### config.mk
export PLATFORM = asap7
export DESIGN_NAME = dma_copy_engine
export DESIGN_NICKNAME = d
export VERILOG_FILES = /design/src/rtl/dma_copy_engine.sv
export SDC_FILE = /design/constraint.sdc
export NUM_CORES = 1
export LEC_CHECK = 0
export BUFFER_PORTS_ARGS = -buffer_cell BUFx2_ASAP7_75t_R
export CAP_MARGIN = 0
export CORE_MARGIN = 1.2
export CORE_UTILIZATION = 60
export CORNER = BC
export DETAILED_ROUTE_END_ITERATION = 10
export GPL_TIMING_DRIVEN = 0
export PLACE_DENSITY_LB_ADDON = 0.12
export SLEW_MARGIN = 20
export SYNTH_ARGS = -nofsm -noshare
export SYNTH_HDL_FRONTEND = slang
export SYNTH_SLANG_ARGS = --single-unit
### constraint.sdc
# times in ps, capacitances in fF
create_clock -name clk -period 285 [get_ports clk]
set_clock_uncertainty 5 [all_clocks]
set_input_delay 42.75 -clock clk [delete_from_list [all_inputs] [get_ports clk]]
set_output_delay 42.75 -clock clk [all_outputs]
set_load 5 [all_outputs]
### src/rtl/dma_copy_engine.sv
// rtl/dma_copy_engine.sv - memory-to-memory copy engine with register slave port
//
// Ports:
//   clk, rst_n                    clock, asynchronous active-low reset
//   bus_valid/bus_write/bus_addr  register access strobe, direction, address (bits [2:0] decoded)
//   bus_wdata, bus_rdata          register write data, registered read data
//   mem_valid/mem_write/mem_addr  memory request to the arbiter
//   mem_wdata, mem_rdata          memory write data, read data (valid the cycle after read grant)
//   mem_gnt                       arbiter accepted the current request
//   irq                           level interrupt, mirrors STATUS.done
module dma_copy_engine #(
    parameter int ADDR_W = 19,
    parameter int DATA_W = 19,
    parameter int LEN_W  = 16
) (
    input  logic              clk,
    input  logic              rst_n,
    input  logic              bus_valid,
    input  logic              bus_write,
    input  logic [ADDR_W-1:0] bus_addr,
    input  logic [DATA_W-1:0] bus_wdata,
    output logic [DATA_W-1:0] bus_rdata,
    output logic              mem_valid,
    output logic              mem_write,
    output logic [ADDR_W-1:0] mem_addr,
    output logic [DATA_W-1:0] mem_wdata,
    input  logic [DATA_W-1:0] mem_rdata,
    input  logic              mem_gnt,
    output logic              irq
);

    localparam logic [2:0] REG_CTRL   = 3'd0;
    localparam logic [2:0] REG_SRC    = 3'd1;
    localparam logic [2:0] REG_DST    = 3'd2;
    localparam logic [2:0] REG_LEN    = 3'd3;
    localparam logic [2:0] REG_STATUS = 3'd4;
    localparam logic [2:0] REG_REMAIN = 3'd5;

    typedef enum logic [2:0] {
        S_IDLE,
        S_RD_REQ,
        S_RD_WAIT,
        S_WR_REQ,
        S_DONE
    } state_t;

    state_t            state;
    logic [ADDR_W-1:0] src_reg;
    logic [ADDR_W-1:0] dst_reg;
    logic [LEN_W-1:0]  len_reg;
    logic [ADDR_W-1:0] cur_src;
    logic [ADDR_W-1:0] cur_dst;
    logic [LEN_W-1:0]  remain;
    logic              done_q;
    logic              aborted_q;
    logic              abort_pend;

    logic [2:0] sel;
    logic       reg_wr;
    logic       busy;
    logic       ctrl_start;
    logic       ctrl_abort;

    assign sel        = bus_addr[2:0];
    assign reg_wr     = bus_valid && bus_write;
    assign busy       = (state != S_IDLE) && (state != S_DONE);
    // Abort outranks start when both bits are written together.
    assign ctrl_abort = reg_wr && (sel == REG_CTRL) && bus_wdata[1];
    assign ctrl_start = reg_wr && (sel == REG_CTRL) && bus_wdata[0] && !bus_wdata[1];
    assign irq        = done_q;

    logic unused_addr_bits;
    assign unused_addr_bits = &{1'b0, bus_addr[ADDR_W-1:3]};

    always_ff @(posedge clk or negedge rst_n) begin
        if (!rst_n) begin
            state      <= S_IDLE;
            src_reg    <= '0;
            dst_reg    <= '0;
            len_reg    <= '0;
            cur_src    <= '0;
            cur_dst    <= '0;
            remain     <= '0;
            done_q     <= 1'b0;
            aborted_q  <= 1'b0;
            abort_pend <= 1'b0;
            bus_rdata  <= '0;
            mem_valid  <= 1'b0;
            mem_write  <= 1'b0;
            mem_addr   <= '0;
            mem_wdata  <= '0;
        end else begin
            if (bus_valid && !bus_write) begin
                case (sel)
                    REG_SRC:    bus_rdata <= DATA_W'(src_reg);
                    REG_DST:    bus_rdata <= DATA_W'(dst_reg);
                    REG_LEN:    bus_rdata <= DATA_W'(len_reg);
                    REG_STATUS: bus_rdata <= DATA_W'({aborted_q, done_q, busy});
                    REG_REMAIN: bus_rdata <= DATA_W'(remain);
                    default:    bus_rdata <= '0;
                endcase
            end

            if (reg_wr && !busy) begin
                case (sel)
                    REG_SRC: src_reg <= ADDR_W'(bus_wdata);
                    REG_DST: dst_reg <= ADDR_W'(bus_wdata);
                    REG_LEN: len_reg <= LEN_W'(bus_wdata);
                    default: ;
                endcase
            end

            // Write-one-to-clear; the FSM below may set done again in the same cycle and wins.
            if (reg_wr && (sel == REG_STATUS)) begin
                if (bus_wdata[1]) done_q    <= 1'b0;
                if (bus_wdata[2]) aborted_q <= 1'b0;
            end

            case (state)
                S_IDLE: ;
                S_RD_REQ: begin
                    if (ctrl_abort) begin
                        state     <= S_IDLE;
                        mem_valid <= 1'b0;
                        aborted_q <= 1'b1;
                    end else if (mem_gnt) begin
                        state     <= S_RD_WAIT;
                        mem_valid <= 1'b0;
                    end
                end
                S_RD_WAIT: begin
                    if (ctrl_abort) begin
                        state     <= S_IDLE;
                        aborted_q <= 1'b1;
                    end else begin
                        // mem_wdata doubles as the single-word buffer between read and write.
                        mem_wdata <= mem_rdata;
                        mem_valid <= 1'b1;
                        mem_write <= 1'b1;
                        mem_addr  <= cur_dst;
                        state     <= S_WR_REQ;
                    end
                end
                S_WR_REQ: begin
                    // An abort here waits for the pending write so no word is left half-copied.
                    if (ctrl_abort) abort_pend <= 1'b1;
                    if (mem_gnt) begin
                        cur_src    <= cur_src + ADDR_W'(1);
                        cur_dst    <= cur_dst + ADDR_W'(1);
                        remain     <= remain - LEN_W'(1);
                        abort_pend <= 1'b0;
                        if (remain == LEN_W'(1)) begin
                            state     <= S_DONE;
                            mem_valid <= 1'b0;
                        end else if (abort_pend || ctrl_abort) begin
                            state     <= S_IDLE;
                            mem_valid <= 1'b0;
                            aborted_q <= 1'b1;
                        end else begin
                            state     <= S_RD_REQ;
                            mem_valid <= 1'b1;
                            mem_write <= 1'b0;
                            mem_addr  <= cur_src + ADDR_W'(1);
                        end
                    end
                end
                S_DONE: begin
                    done_q <= 1'b1;
                    state  <= S_IDLE;
                end
                default: state <= S_IDLE;
            endcase

            if (ctrl_start && !busy) begin
                cur_src    <= src_reg;
                cur_dst    <= dst_reg;
                remain     <= len_reg;
                done_q     <= 1'b0;
                aborted_q  <= 1'b0;
                abort_pend <= 1'b0;
                if (len_reg == '0) begin
                    state <= S_DONE;
                end else begin
                    state     <= S_RD_REQ;
                    mem_valid <= 1'b1;
                    mem_write <= 1'b0;
                    mem_addr  <= src_reg;
                end
            end
        end
    end

endmodule

### Word level (Yosys, flattened, before mapping)

Index checks and enable logic that the tools add are counted.

| cells by class | value |
|---|---|
| shift-type cells | 0 |
| reductions and logical operators | 32 |
| muxes and demuxes | 58 |
| $add $sub $neg | 3 |
| bitwise logic cells | 1 |
| div/mod/pow operators | 0 |
| equality and inequality tests | 14 |
| multipliers | 0 |
| order comparisons | 0 |

Operators with widths:

| kind | number |
|---|---|
| 19-bit two-way mux | 12 |
| 19-bit case mux with 5 select lines | 1 |
| 16-bit two-way mux | 3 |
| 19-bit by 1-bit adder with 19-bit output (second input constant) | 2 |
| 19-bit case mux with 2 select lines | 1 |
| 1-bit two-way mux | 30 |
| 3-bit two-way mux | 6 |
| 16-bit by 1-bit == test with 1-bit output (second input constant) | 1 |
| 16-bit zero test | 1 |
| 16-bit by 1-bit subtractor with 16-bit output (second input constant) | 1 |
| 2-bit AND reduction | 7 |
| 3-bit by 2-bit == test with 1-bit output (second input constant) | 4 |
| 3-bit case mux with 4 select lines | 1 |
| 3-bit nonzero test | 4 |
| 1-bit logical AND | 10 |
| 3-bit == test (second input constant) | 3 |
| 3-bit by 1-bit == test with 1-bit output (second input constant) | 2 |
| 3-bit zero test | 2 |
| 3-bit != test (second input constant) | 2 |
| 4-bit != test (second input constant) | 1 |
| 1-bit case mux with 2 select lines | 2 |
| 2-bit nonzero test | 2 |
| 1-bit zero test | 3 |
| 1-bit case mux with 3 select lines | 1 |
| 6 further kinds | 6 |

| storage, ports and cells | value |
|---|---|
| flip-flop bits (word level) | 173 |
| ROM bits | 0 |
| latch bits | 0 |
| RAM bits | 0 |
| memories kept | 0 |
| word-level logic and storage cells | 123 |
| input bits | 62 |
| output and inout bits | 60 |

### Depth between registers and ports, before layout

Gate-level depths: netlist (run 1).

| logic depth | value |
|---|---|
| depth after elaboration | 10 |
| gate-level depth with buffers | 8 |
| gate-level depth less buffers | 6 |

### Worst setup path before layout (run 1)

OpenSTA, ideal clock, no wires.

| path | value |
|---|---|
| kind | reg2reg |
| from | register cur_src[3] |
| to | register mem_addr[16] |
| stages on the path, launching flop included | 9 |
| data required time | 264.5 ps |
| setup time | 15.5 ps |
| data arrival time | 239.4 ps |
| period minus slack after synthesis | 260.0 ps |
| path buffers | 2 |
| setup slack | 25.0 ps |
| path through | DFFASRHQNx1 -> OR5x1 -> BUFx6f -> OR4x1 -> BUFx6f -> OR5x1 -> XNOR2x1 -> OA211x2 -> AOI22x1 |

| on the way | value |
|---|---|
| word-level cells in the longest chain between the ends | 7 |

RTL lines:

| item | RTL line | source |
|---|---|---|
| start: declaration | 51 | `logic [ADDR_W-1:0] cur_src;` |
| start signal: assignment | 148 | `cur_src <= cur_src + ADDR_W'(1);` |
| start signal: assignment | 175 | `cur_src <= src_reg;` |
| 19-bit by 1-bit adder with 19-bit output (*) | 163 | `mem_addr <= cur_src + ADDR_W'(1);` |
| 19-bit two-way mux (*) | 155 | `end else if (abort_pend \|\| ctrl_abort) begin` |
| 19-bit two-way mux (*) | 152 | `if (remain == LEN_W'(1)) begin` |
| 19-bit two-way mux (*) | 147 | `if (mem_gnt) begin` |
| 19-bit case mux with 2 select lines (*) | 119 | `case (state)` |
| 19-bit two-way mux | 181 | `if (len_reg == '0) begin` |
| 19-bit two-way mux (*) | 174 | `if (ctrl_start && !busy) begin` |
| end signal: assignment | 140 | `mem_addr <= cur_dst;` |
| end signal: assignment | 163 |  |
| end signal: assignment | 187 | `mem_addr <= src_reg;` |
| end: declaration | 25 | `output logic [ADDR_W-1:0] mem_addr,` |

Mark *: on every way between the ends. The rest lies on a longest branch, timed or not.
A chain may end at the register's enable or synchronous reset.

### Worst setup path in the final report (run 1)

| path | value |
|---|---|
| from | register cur_src[0] |
| to | register mem_addr[16] |

The elaborated chain is that of the path after synthesis.

==> results of run 1 <==
cells by family (layout without fill, tap and decap cells):
logic type,count (synthesis),in the layout
DFF,173,173
AOI/OAI and AO/OA,337,337
other,1,173
xor gates and xnor gates,21,21
and+or+nand+nor,291,291
buffers and inverters,200,394
power by group through the flow:
stage,registers (mW),logic [mW],clock network (mW)
5_1_grt,1.90,2.13,0.872
4_1_cts,1.87,2.03,0.847
3_5_place_dp,1.89,2.00,0
2_1_floorplan,1.80,1.66,0
6_report,1.88,2.06,0.851
3_3_place_gp,1.90,1.98,0
cell usage after synthesis (4+ instances only):
cell type	instances	area, um2
AO21x1	127	11.1
OR4x1	9	0.919
INVx1	133	5.82
OAI22x1	12	1.75
OR2x2	12	1.05
OA222x2	4	0.700
NOR2x1	72	6.30
AO221x1	7	1.02
OA21x2	35	3.57
AOI22x1	6	0.875
OA211x2	34	3.97
OAI21x1	33	3.85
BUFx2	61	4.45
OR3x1	40	3.50
XNOR2x2	14	2.25
AND2x2	58	5.07
DFFASRHQNx1	173	65.6
OR5x1	10	1.17
AND5x1	5	0.583
AND3x1	19	1.66
NAND2x1	40	3.50
AOI21x1	32	3.73
AND4x1	17	1.74
OA22x2	21	3.06
XOR2x2	6	0.962
AO32x1	15	1.75
BUFx3	4	0.350
OA33x2	10	1.46
area by class of cell:
| cell class | instances | area [um2] |
|---|---|---|
| Fill cell | 1208 | 58.2 |
| Clock buffer | 17 | 3.37 |
| Inverter | 133 | 5.82 |
| Multi-Input combinational cell | 649 | 67.2 |
| Tap cell | 112 | 3.27 |
| Timing Repair Buffer | 163 | 12.5 |
| Clock inverter | 15 | 4.14 |
| Sequential cell | 173 | 65.6 |
| Tie cell | 173 | 7.57 |
| Buffer | 66 | 5.03 |
worst max-delay path: cells and delay by family, from the launching register on:
family | cells | cell delay, ps
simple gates | 3 | 105
flops | 1 | 57
compound gates | 2 | 37
buf+inv | 2 | 35
xor+xnor | 1 | 20
layer usage:
metal / wire length, um / vias to the layer above / share of wire (%) / GRT usage [%]
M7: 0 / - / 0 / 0
M6: 8 / 0 / 0.21 / 0
M5: 110 / 5 / 2.9 / 3.00
M4: 623 / 135 / 16 / 4.03
M3: 1910 / 1249 / 50 / 29.4
M2: 1160 / 6365 / 30 / 33.3
M1: - / 4073 / - / -
layout by cell type (no fill, tap or decap), types with 5 or more instances in the layout:
master       netlist  final
AND2x2            58     58
AND3x1            19     19
AND4x1            17     17
AND5x1             5      5
AO21x1           127    127
AO221x1            7      7
AO32x1            15     15
AOI21x1           32     32
AOI22x1            6      6
BUFx10             0     16
BUFx2             61    217
BUFx3              4      7
DFFASRHQNx1      173    173
INVx1            133    133
NAND2x1           40     40
NOR2x1            72     72
OA211x2           34     34
OA21x2            35     35
OA22x2            21     21
OA33x2            10     10
OAI21x1           33     33
OAI22x1           12     12
OR2x2             12     12
OR3x1             40     40
OR4x1              9      8
OR5x1             10     10
TIEHIx1            1    173
XNOR2x2           14     14
XOR2x2             6      6
per-stage QoR:
stage | hold slack [ps] | utilization, % | worst slack [ps]
final | 1.45 | 75.0 | 5.79
after global routing | 0.440 | 75.0 | 2.75
after CTS | 0.430 | 74.9 | 2.92
after detailed placement | 34.4 | 69.9 | -6.24
after global placement | 33.9 | 69.6 | -4.14
after floorplan | 20.8 | - | 25.0
what timing repair did:
item                                    CTS  global route
endpoints found under the setup margin    6             5
cloned                                    0             0
resized for setup                         2             0
pin swaps                                 0             0
setup buffers                             0             2
hold buffers                             57             0
endpoints found under the hold margin   135             0
worst max-delay path by stage:
stage / startpoint / endpoint
final: cur_src[0] / mem_addr[16]
after CTS: state[2] / cur_dst[16]
after floorplan: cur_src[3] / mem_addr[16]
after global routing: cur_src[0] / mem_addr[16]
after detailed placement: state[2] / cur_dst[16]
after global placement: state[2] / cur_dst[16]
==> flow_metrics.tcl, run 1 <==
set metrics [dict create \
    synth_fa_ha_area_share_pct 0 \
    clockPowerShare_pct 17.8 \
    initial_utilization_pct 61.8 \
    startpoint_type "flop" \
    dr.first_iter.drc_count 316 \
    status "finished, final reports clean" \
    peakVddDrop_mv 11.8 \
    fin_area_um2 174 \
    synth_comb_area_leader "compound AO/OA/AOI/OAI gates" \
    route.detailed.drc 0 \
    p_per_area_nw_per_um2 27400 \
    ys_types 38 \
    ff2ff_path_depth 8 \
    yosysWarningCount 1 \
    vias_per_cell 7.88 \
    period_needed_ps 279 \
    p_comb_share_pct 42.9 \
    dp_hpwl_um 2750 \
    ant_nets 0 \
    whs_endpoint "state[1]" \
    sw_frac_of_total_pct 41.1 \
    hold_viol_final 0 \
    drv_cap 0 \
    cts_tree "built" \
    share_seq_of_total_power_pct 39.3 \
    tightest_slew_ps 127 \
    grt_max_degree 62 \
    power_mw 4.79 \
    finalSetupViolations 0 \
    finalCritPeriodShare_pct 98.0 \
    maxSlewHeadroom_pct 60.2 \
    end_kind "flop" \
    io_buffers 102 \
    placed_area_um2 163 \
    first_pass_iters 4 \
    fmax_ghz 3.58 \
    whs_path_depth 3 \
    grt_first_pass_wirelength_um 5720 \
    die-area_um2 320 \
    timing.rr.start "cur_src[0]" \
    switchingPower_mw 1.97 \
    nets 1438 \
    critPathMaxFanout 10 \
    clock-root-buffer "BUFx4" \
    die_h_um 17.9 \
    cp.required_ps 330 \
    r2r_setup_slack_ps 6 \
    p_int_mw 2.82 \
    clk_latency_ps 68 \
    cts_buffer_depth 2 \
    finalWirelength_um 3820 \
    synthToLayoutAreaGrowth_pct 21.4 \
    critPathMaxStageDelay_ps 57 \
    rsz0062_at_grt "no" \
    slowest_stage "DFFASRHQNx1" \
    synth-compound-area-share_pct 25.8 \
    r2r-end "mem_addr[16]" \
    yosysSeqAreaShare_pct 45.6 \
    clk_pin_slew_worst_paths_ps 15 \
    maxSlewViolCount 0 \
    grtUsageTotal_pct 14.2 \
    syn_inst 1023 \
    grt_pass1_vias 10214 \
    synth.cell_area_um2 144 \
    globalplace.congestion 0.626 \
    io_pins 122 \
    cts.sinks 173 \
    coreArea_um2 233 \
    p_leak_nw 86.9 \
    layoutNonFillerInstCount 1501 \
    rows 56 \
    gr-total-overflow 0 \
    antenna_cells 0 \
    hp-class "in2reg" \
    cts_inserted_buffers 17 \
    drive_above_1_share_pct 33.3 \
    vias 11827 \
    synthXorXnorAreaFrac_pct 2.35 \
    wl_per_cell_um 2.54 \
    die_w_um 17.9 \
    crit_chain "OR5x1, BUFx6f, OR4x1, BUFx6f, OR5x1, XNOR2x1, OA211x2, AOI22x1" \
    synth_ff_type "DFFASRHQNx1" \
    tns_ps 0 \
    synthSimpleGateAreaFrac_pct 18.6 \
    synth.avg_cell_area_um2 0.141 \
    dp.cells 1411 \
    htreeDepth 4 \
    hp-start "mem_gnt" \
    yosys_register_bits 173 \
    path_class "reg2reg" \
    synth-async-reset-ratio_pct 100 \
    cp.arrival_ps 324 \
]
(Power assumes the default switching activity.)
==> run 2: changes to the inputs <==
Settings changed: CELL_PAD_IN_SITES_DETAIL_PLACEMENT set to 0, CELL_PAD_IN_SITES_GLOBAL_PLACEMENT set to 1, CORE_UTILIZATION 60 to 48, GPL_ROUTABILITY_DRIVEN set to 0.
Clock period 285 ps to 280 ps, I/O delays scaled along.
==> run 2 against run 1 <==
Worst hold slack improved by 1.4 ps. Setup slack better by 0.33 ps. Sequential power up 2%. Total power is 0.86% higher. Register-to-register slack hardly changed. Critical endpoint unchanged. Die area is 21% higher. Core utilization decreased by 15 points. Cell count rose by 1.3%. Critical path depth is the same. Sequential share of layout area barely moved. First-iteration DRC count decreased by 7.0%.
==> flow_metrics.tcl, run 2 (synthesized netlist as in run 1, its figures left out) <==
set metrics [dict create \
    whs_path_depth 3 \
    maxSlewViolCount 0 \
    clock-root-buffer "BUFx4" \
    drv_cap 0 \
    grtUsageTotal_pct 12.4 \
    cts_inserted_buffers 17 \
    clk_pin_slew_worst_paths_ps 17 \
    peakVddDrop_mv 9.32 \
    p_leak_nw 87.2 \
    final_cell_mix "BUFx2, DFFASRHQNx1, TIEHIx1, INVx1, AO21x1" \
    route.detailed.drc 0 \
    finalSetupViolations 0 \
    nFillCells 1676 \
    cts.sinks 173 \
    wl_m2_um 1470 \
    grt_first_pass_wirelength_um 5930 \
    final_common_cell "BUFx2" \
    route.m4.wl_um 422 \
    dp.cells 1426 \
    tightest_slew_ps 162 \
    r2r-end "mem_addr[16]" \
    whs_endpoint "state[1]" \
    die_w_um 19.7 \
    die-area_um2 388 \
    cp.required_ps 328 \
    die_h_um 19.7 \
    clk_latency_ps 68 \
    p_per_area_nw_per_um2 27700 \
    r2r_setup_slack_ps 6 \
    antenna_cells 0 \
    synthToLayoutAreaGrowth_pct 21.3 \
    rows 63 \
    hp-start "mem_gnt" \
    vias 11633 \
    wl_m3_um 1960 \
    rsz0062_at_grt "no" \
    io_buffers 102 \
    initial_utilization_pct 49.1 \
    grt_max_degree 52 \
    fmax_ghz 3.65 \
    gr-total-overflow 0 \
    finalCritPeriodShare_pct 97.8 \
    period_needed_ps 274 \
    hold_viol_final 0 \
    grt_pass1_vias 10321 \
    drive_above_1_share_pct 33.6 \
    holdWs_ps 2.87 \
    vias_per_cell 7.65 \
    dp_hpwl_um 2960 \
    end_kind "flop" \
    maxSlewHeadroom_pct 49.3 \
    status "finished, final reports clean" \
    io_pins 122 \
    dr.first_iter.drc_count 294 \
    coreArea_um2 293 \
    nets 1443 \
    layoutNonFillerInstCount 1520 \
    cts_tree "built" \
    ant_nets 0 \
    hp-class "in2reg" \
    wl_per_cell_um 2.62 \
    cp.arrival_ps 322 \
    critPathMaxFanout 10 \
    power_mw 4.83 \
    finalWirelength_um 3990 \
    timing.rr.start "cur_src[0]" \
    ff2ff_path_depth 8 \
    dr.max_layer_used "M6" \
    htreeDepth 4 \
    cts_buffer_depth 2 \
    startpoint_type "flop" \
    first_pass_iters 4 \
    path_class "reg2reg" \
]
## run 2: cell count changes in the layout (fill, tap and decap cells not counted), moves of 2 or more
cell | before | now
CKINVDCx6p67 | 4 | 2
CKINVDCx5p33 | 1 | 4
BUFx2 | 217 | 219
BUFx3 | 7 | 9
CKINVDCx8 | 3 | 0
CKINVDCx10 | 3 | 0
INVx4 | 0 | 4
## run 2: critical path, cell delays in order (launching register included)
cell and delay (ps):
DFFASRHQNx1 53, OR5x1 38, BUFx6f 17, OR4x1 31
BUFx6f 18, OR5x1 37, XNOR2x1 20, OA211x2 26
AOI22x1 11
## run 2: per-layer routing
layer	track usage, %	up-vias
M4	2.61	112
M3	25.3	862
M2	29.8	6574
M5	2.99	2
M6	0	0
M7	0	-
M1	-	4083
## run 2: worst max-delay path by stage
| stage | from | to | slack, ps |
|---|---|---|---|
| 2_1_floorplan | cur_src[3] | mem_addr[16] | 20 |
| 3_3_place_gp | state[2] | cur_src[13] | -14 |
| 3_5_place_dp | state[2] | cur_src[13] | -15 |
| 4_1_cts | state[2] | cur_src[13] | 4 |
| 5_1_grt | cur_src[0] | mem_addr[16] | 0.07 |
| 6_report | cur_src[0] | mem_addr[16] | 6 |
## run 2: stage by stage
| step | worst slack, ps | utilization (%) | area (um2) | setup TNS (ps) |
|---|---|---|---|---|
| 6_report | 6.12 | 59.5 | 174 | 0 |
| 5_1_grt | 0.0746 | 59.5 | 174 | 0 |
| 4_1_cts | 3.99 | 59.4 | 174 | 0 |
| 3_5_place_dp | -14.9 | 55.8 | 163 | -110 |
| 3_3_place_gp | -14.4 | 55.4 | 162 | -105 |
| 2_1_floorplan | 20.0 | - | 151 | 0 |
## run 2: cell type report
cell class	instances	area [um2]	area share, %
Clock buffer	18	3.60	2.07
Multi-Input combinational cell	649	67.2	38.6
Buffer	67	5.12	2.94
Tap cell	126	3.67	2.11
Tie cell	173	7.57	4.34
Sequential cell	173	65.6	37.6
Timing Repair Buffer	167	13.0	7.46
Clock inverter	14	2.74	1.57
Inverter	133	5.83	3.35
## run 2: what timing repair did
action,4_1_cts,5_1_grt
endpoints found under the setup margin,11,6
hold buffers,59,0
pin swaps,0,1
setup buffers,1,2
cloned,0,0
gates resized for setup,3,1
hold endpoints to repair,110,0
## run 2: where the power goes
part           switching [mW]  leakage (nW)  internal (mW)
Sequential              0.457          20.1           1.46
Combinational            1.07          62.5           1.02
Clock                   0.419          4.63          0.403
==> run 3: changes to the inputs <==
Settings changed: MAX_ROUTING_LAYER set to M5, PLACE_DENSITY_LB_ADDON 0.12 to 0.1.
==> run 3 against run 2 <==
Die area unchanged. Routed wire length decreased by 1.1%. Setup slack got worse by 2.2 ps. Critical endpoint unchanged. Global-route usage increased by 3.6 points. Sequential share of layout area up 0.098 points. Clock-buffer cell count is the same.
==> flow_metrics.tcl, run 3 (synthesized netlist as in run 1, its figures left out) <==
set metrics [dict create \
    status "finished, final reports clean" \
    route.detailed.drc 0 \
    path_class "reg2reg" \
    startpoint_type "flop" \
    antenna_cells 0 \
    timing.rr.start "remain[12]" \
    cp.required_ps 332 \
    die-area_um2 388 \
    finalWirelength_um 3950 \
    whs_path_depth 3 \
    fin_area_um2 174 \
    placed_area_um2 163 \
    clk_latency_ps 67 \
    rows 63 \
    final_common_cell "BUFx2" \
    sw_frac_of_total_pct 40.4 \
    end_kind "flop" \
    grt_max_degree 71 \
    coreArea_um2 293 \
    htreeDepth 4 \
    maxSlewHeadroom_pct 36.0 \
    clock-root-buffer "BUFx4" \
    cp.arrival_ps 328 \
    dp.cells 1425 \
    die_w_um 19.7 \
    cts_tree "built" \
    grt_first_pass_wirelength_um 5910 \
    fin_util_pct 59.3 \
    initial_utilization_pct 49.1 \
    first_pass_iters 4 \
    power_mw 4.83 \
    tightest_slew_ps 205 \
    switchingPower_mw 1.95 \
    r2r_setup_slack_ps 4 \
    drv_cap 0 \
    peakVddDrop_mv 10.2 \
    rsz0062_at_grt "no" \
    grt_pass1_vias 10079 \
    vias 11569 \
    whs_endpoint "bus_rdata[9]" \
    ant_nets 0 \
    die_h_um 19.7 \
    dr.first_iter.drc_count 351 \
    hp-class "in2reg" \
    fmax_ghz 3.62 \
    share_seq_of_total_power_pct 39.7 \
    holdWs_ps 3.20 \
    maxSlewViolCount 0 \
    gr-total-overflow 0 \
    critPathMaxFanout 10 \
    nFillCells 1681 \
    period_needed_ps 276 \
    io_pins 122 \
    layoutNonFillerInstCount 1521 \
    finalCritPeriodShare_pct 98.6 \
    hold_viol_final 0 \
    clk_pin_slew_worst_paths_ps 16 \
    synthToLayoutAreaGrowth_pct 21.0 \
    cts.sinks 173 \
    ff2ff_path_depth 8 \
    hp-start "bus_addr[2]" \
    drive_above_1_share_pct 33.5 \
    cts_buffer_depth 2 \
    wl_per_cell_um 2.59 \
    p_comb_share_pct 43.4 \
    grtUsageTotal_pct 16.1 \
    cts_inserted_buffers 17 \
    nets 1444 \
    dp_hpwl_um 2920 \
    io_buffers 102 \
    p_leak_nw 86.9 \
    p_per_area_nw_per_um2 27800 \
    clockPowerShare_pct 17.0 \
    p_int_mw 2.88 \
    final_cell_mix "BUFx2, DFFASRHQNx1, TIEHIx1, INVx1, AO21x1" \
    finalSetupViolations 0 \
    vias_per_cell 7.61 \
    r2r-end "mem_addr[16]" \
]
[run 3: cell types whose count changed in the layout (fill, tap and decap cells not counted), sizes merged]
cell     change
INV          +1
CKINVDC      -1
BUF          +1
[run 3: layer usage]
layer  track usage [%]  wire length (um)  share of wire (%)  vias up
M7                   -                 0                  0        -
M5                2.58               121                3.1        0
M1                   -                 -                  -     4084
M6                   -                 0                  0        0
M4                2.72               383                9.7      126
M3                25.1              1950                 49      764
M2                29.8              1500                 38     6595
[run 3: cell type report]
type | instances | area, um2 | area share, %
multi-input cells | 649 | 67.2 | 38.7
flip-flops and latches | 173 | 65.6 | 37.7
repair buffers | 169 | 12.9 | 7.43
tie cells | 173 | 7.57 | 4.35
inverters | 133 | 5.82 | 3.35
plain buffers | 66 | 5.03 | 2.89
well taps | 126 | 3.67 | 2.11
clock buffers | 18 | 3.60 | 2.07
clock inverters | 14 | 2.48 | 1.43
[run 3: how the worst max path moves through the flow]
stage                          start            to  slack [ps]
after floorplan           cur_src[3]  mem_addr[16]          20
after global placement      state[2]   cur_dst[16]         -15
after detailed placement    state[2]   cur_dst[16]         -15
after CTS                 cur_src[0]  mem_addr[16]           4
after global routing      cur_src[4]  mem_addr[16]         0.4
final                     remain[12]  mem_addr[16]           4
[run 3: what timing repair did]
action | 4_1_cts | 5_1_grt
hold endpoints to repair | 122 | 0
pin swaps | 0 | 0
gates resized for setup | 2 | 0
hold buffers | 61 | 0
endpoints found under the setup margin | 11 | 1
setup buffers | 1 | 3
[run 3: metrics by stage]
stage	TNS [ps]	worst slack (ps)
2_1_floorplan	0	20.0
3_3_place_gp	-119	-15.4
3_5_place_dp	-102	-15.2
4_1_cts	0	4.07
5_1_grt	0	0.415
6_report	0	3.96
[run 3: worst max-delay path, stage by stage, from the launching register on]
cell and delay, ps:
DFFASRHQNx1 39, BUFx2 24, NAND3x1 12, OR5x1 45, OA21x2 28, BUFx2 28, NAND2x1 36, OA211x2 30
AOI22x1 10
[run 3: power by group through the flow]
stage	combinational (mW)	sequential [mW]	clock, mW
global route	2.18	1.94	0.852
detailed placement	2.04	1.94	0
floorplan	1.69	1.83	0
finish	2.09	1.92	0.819
CTS	2.08	1.91	0.826
global placement	2.03	1.95	0
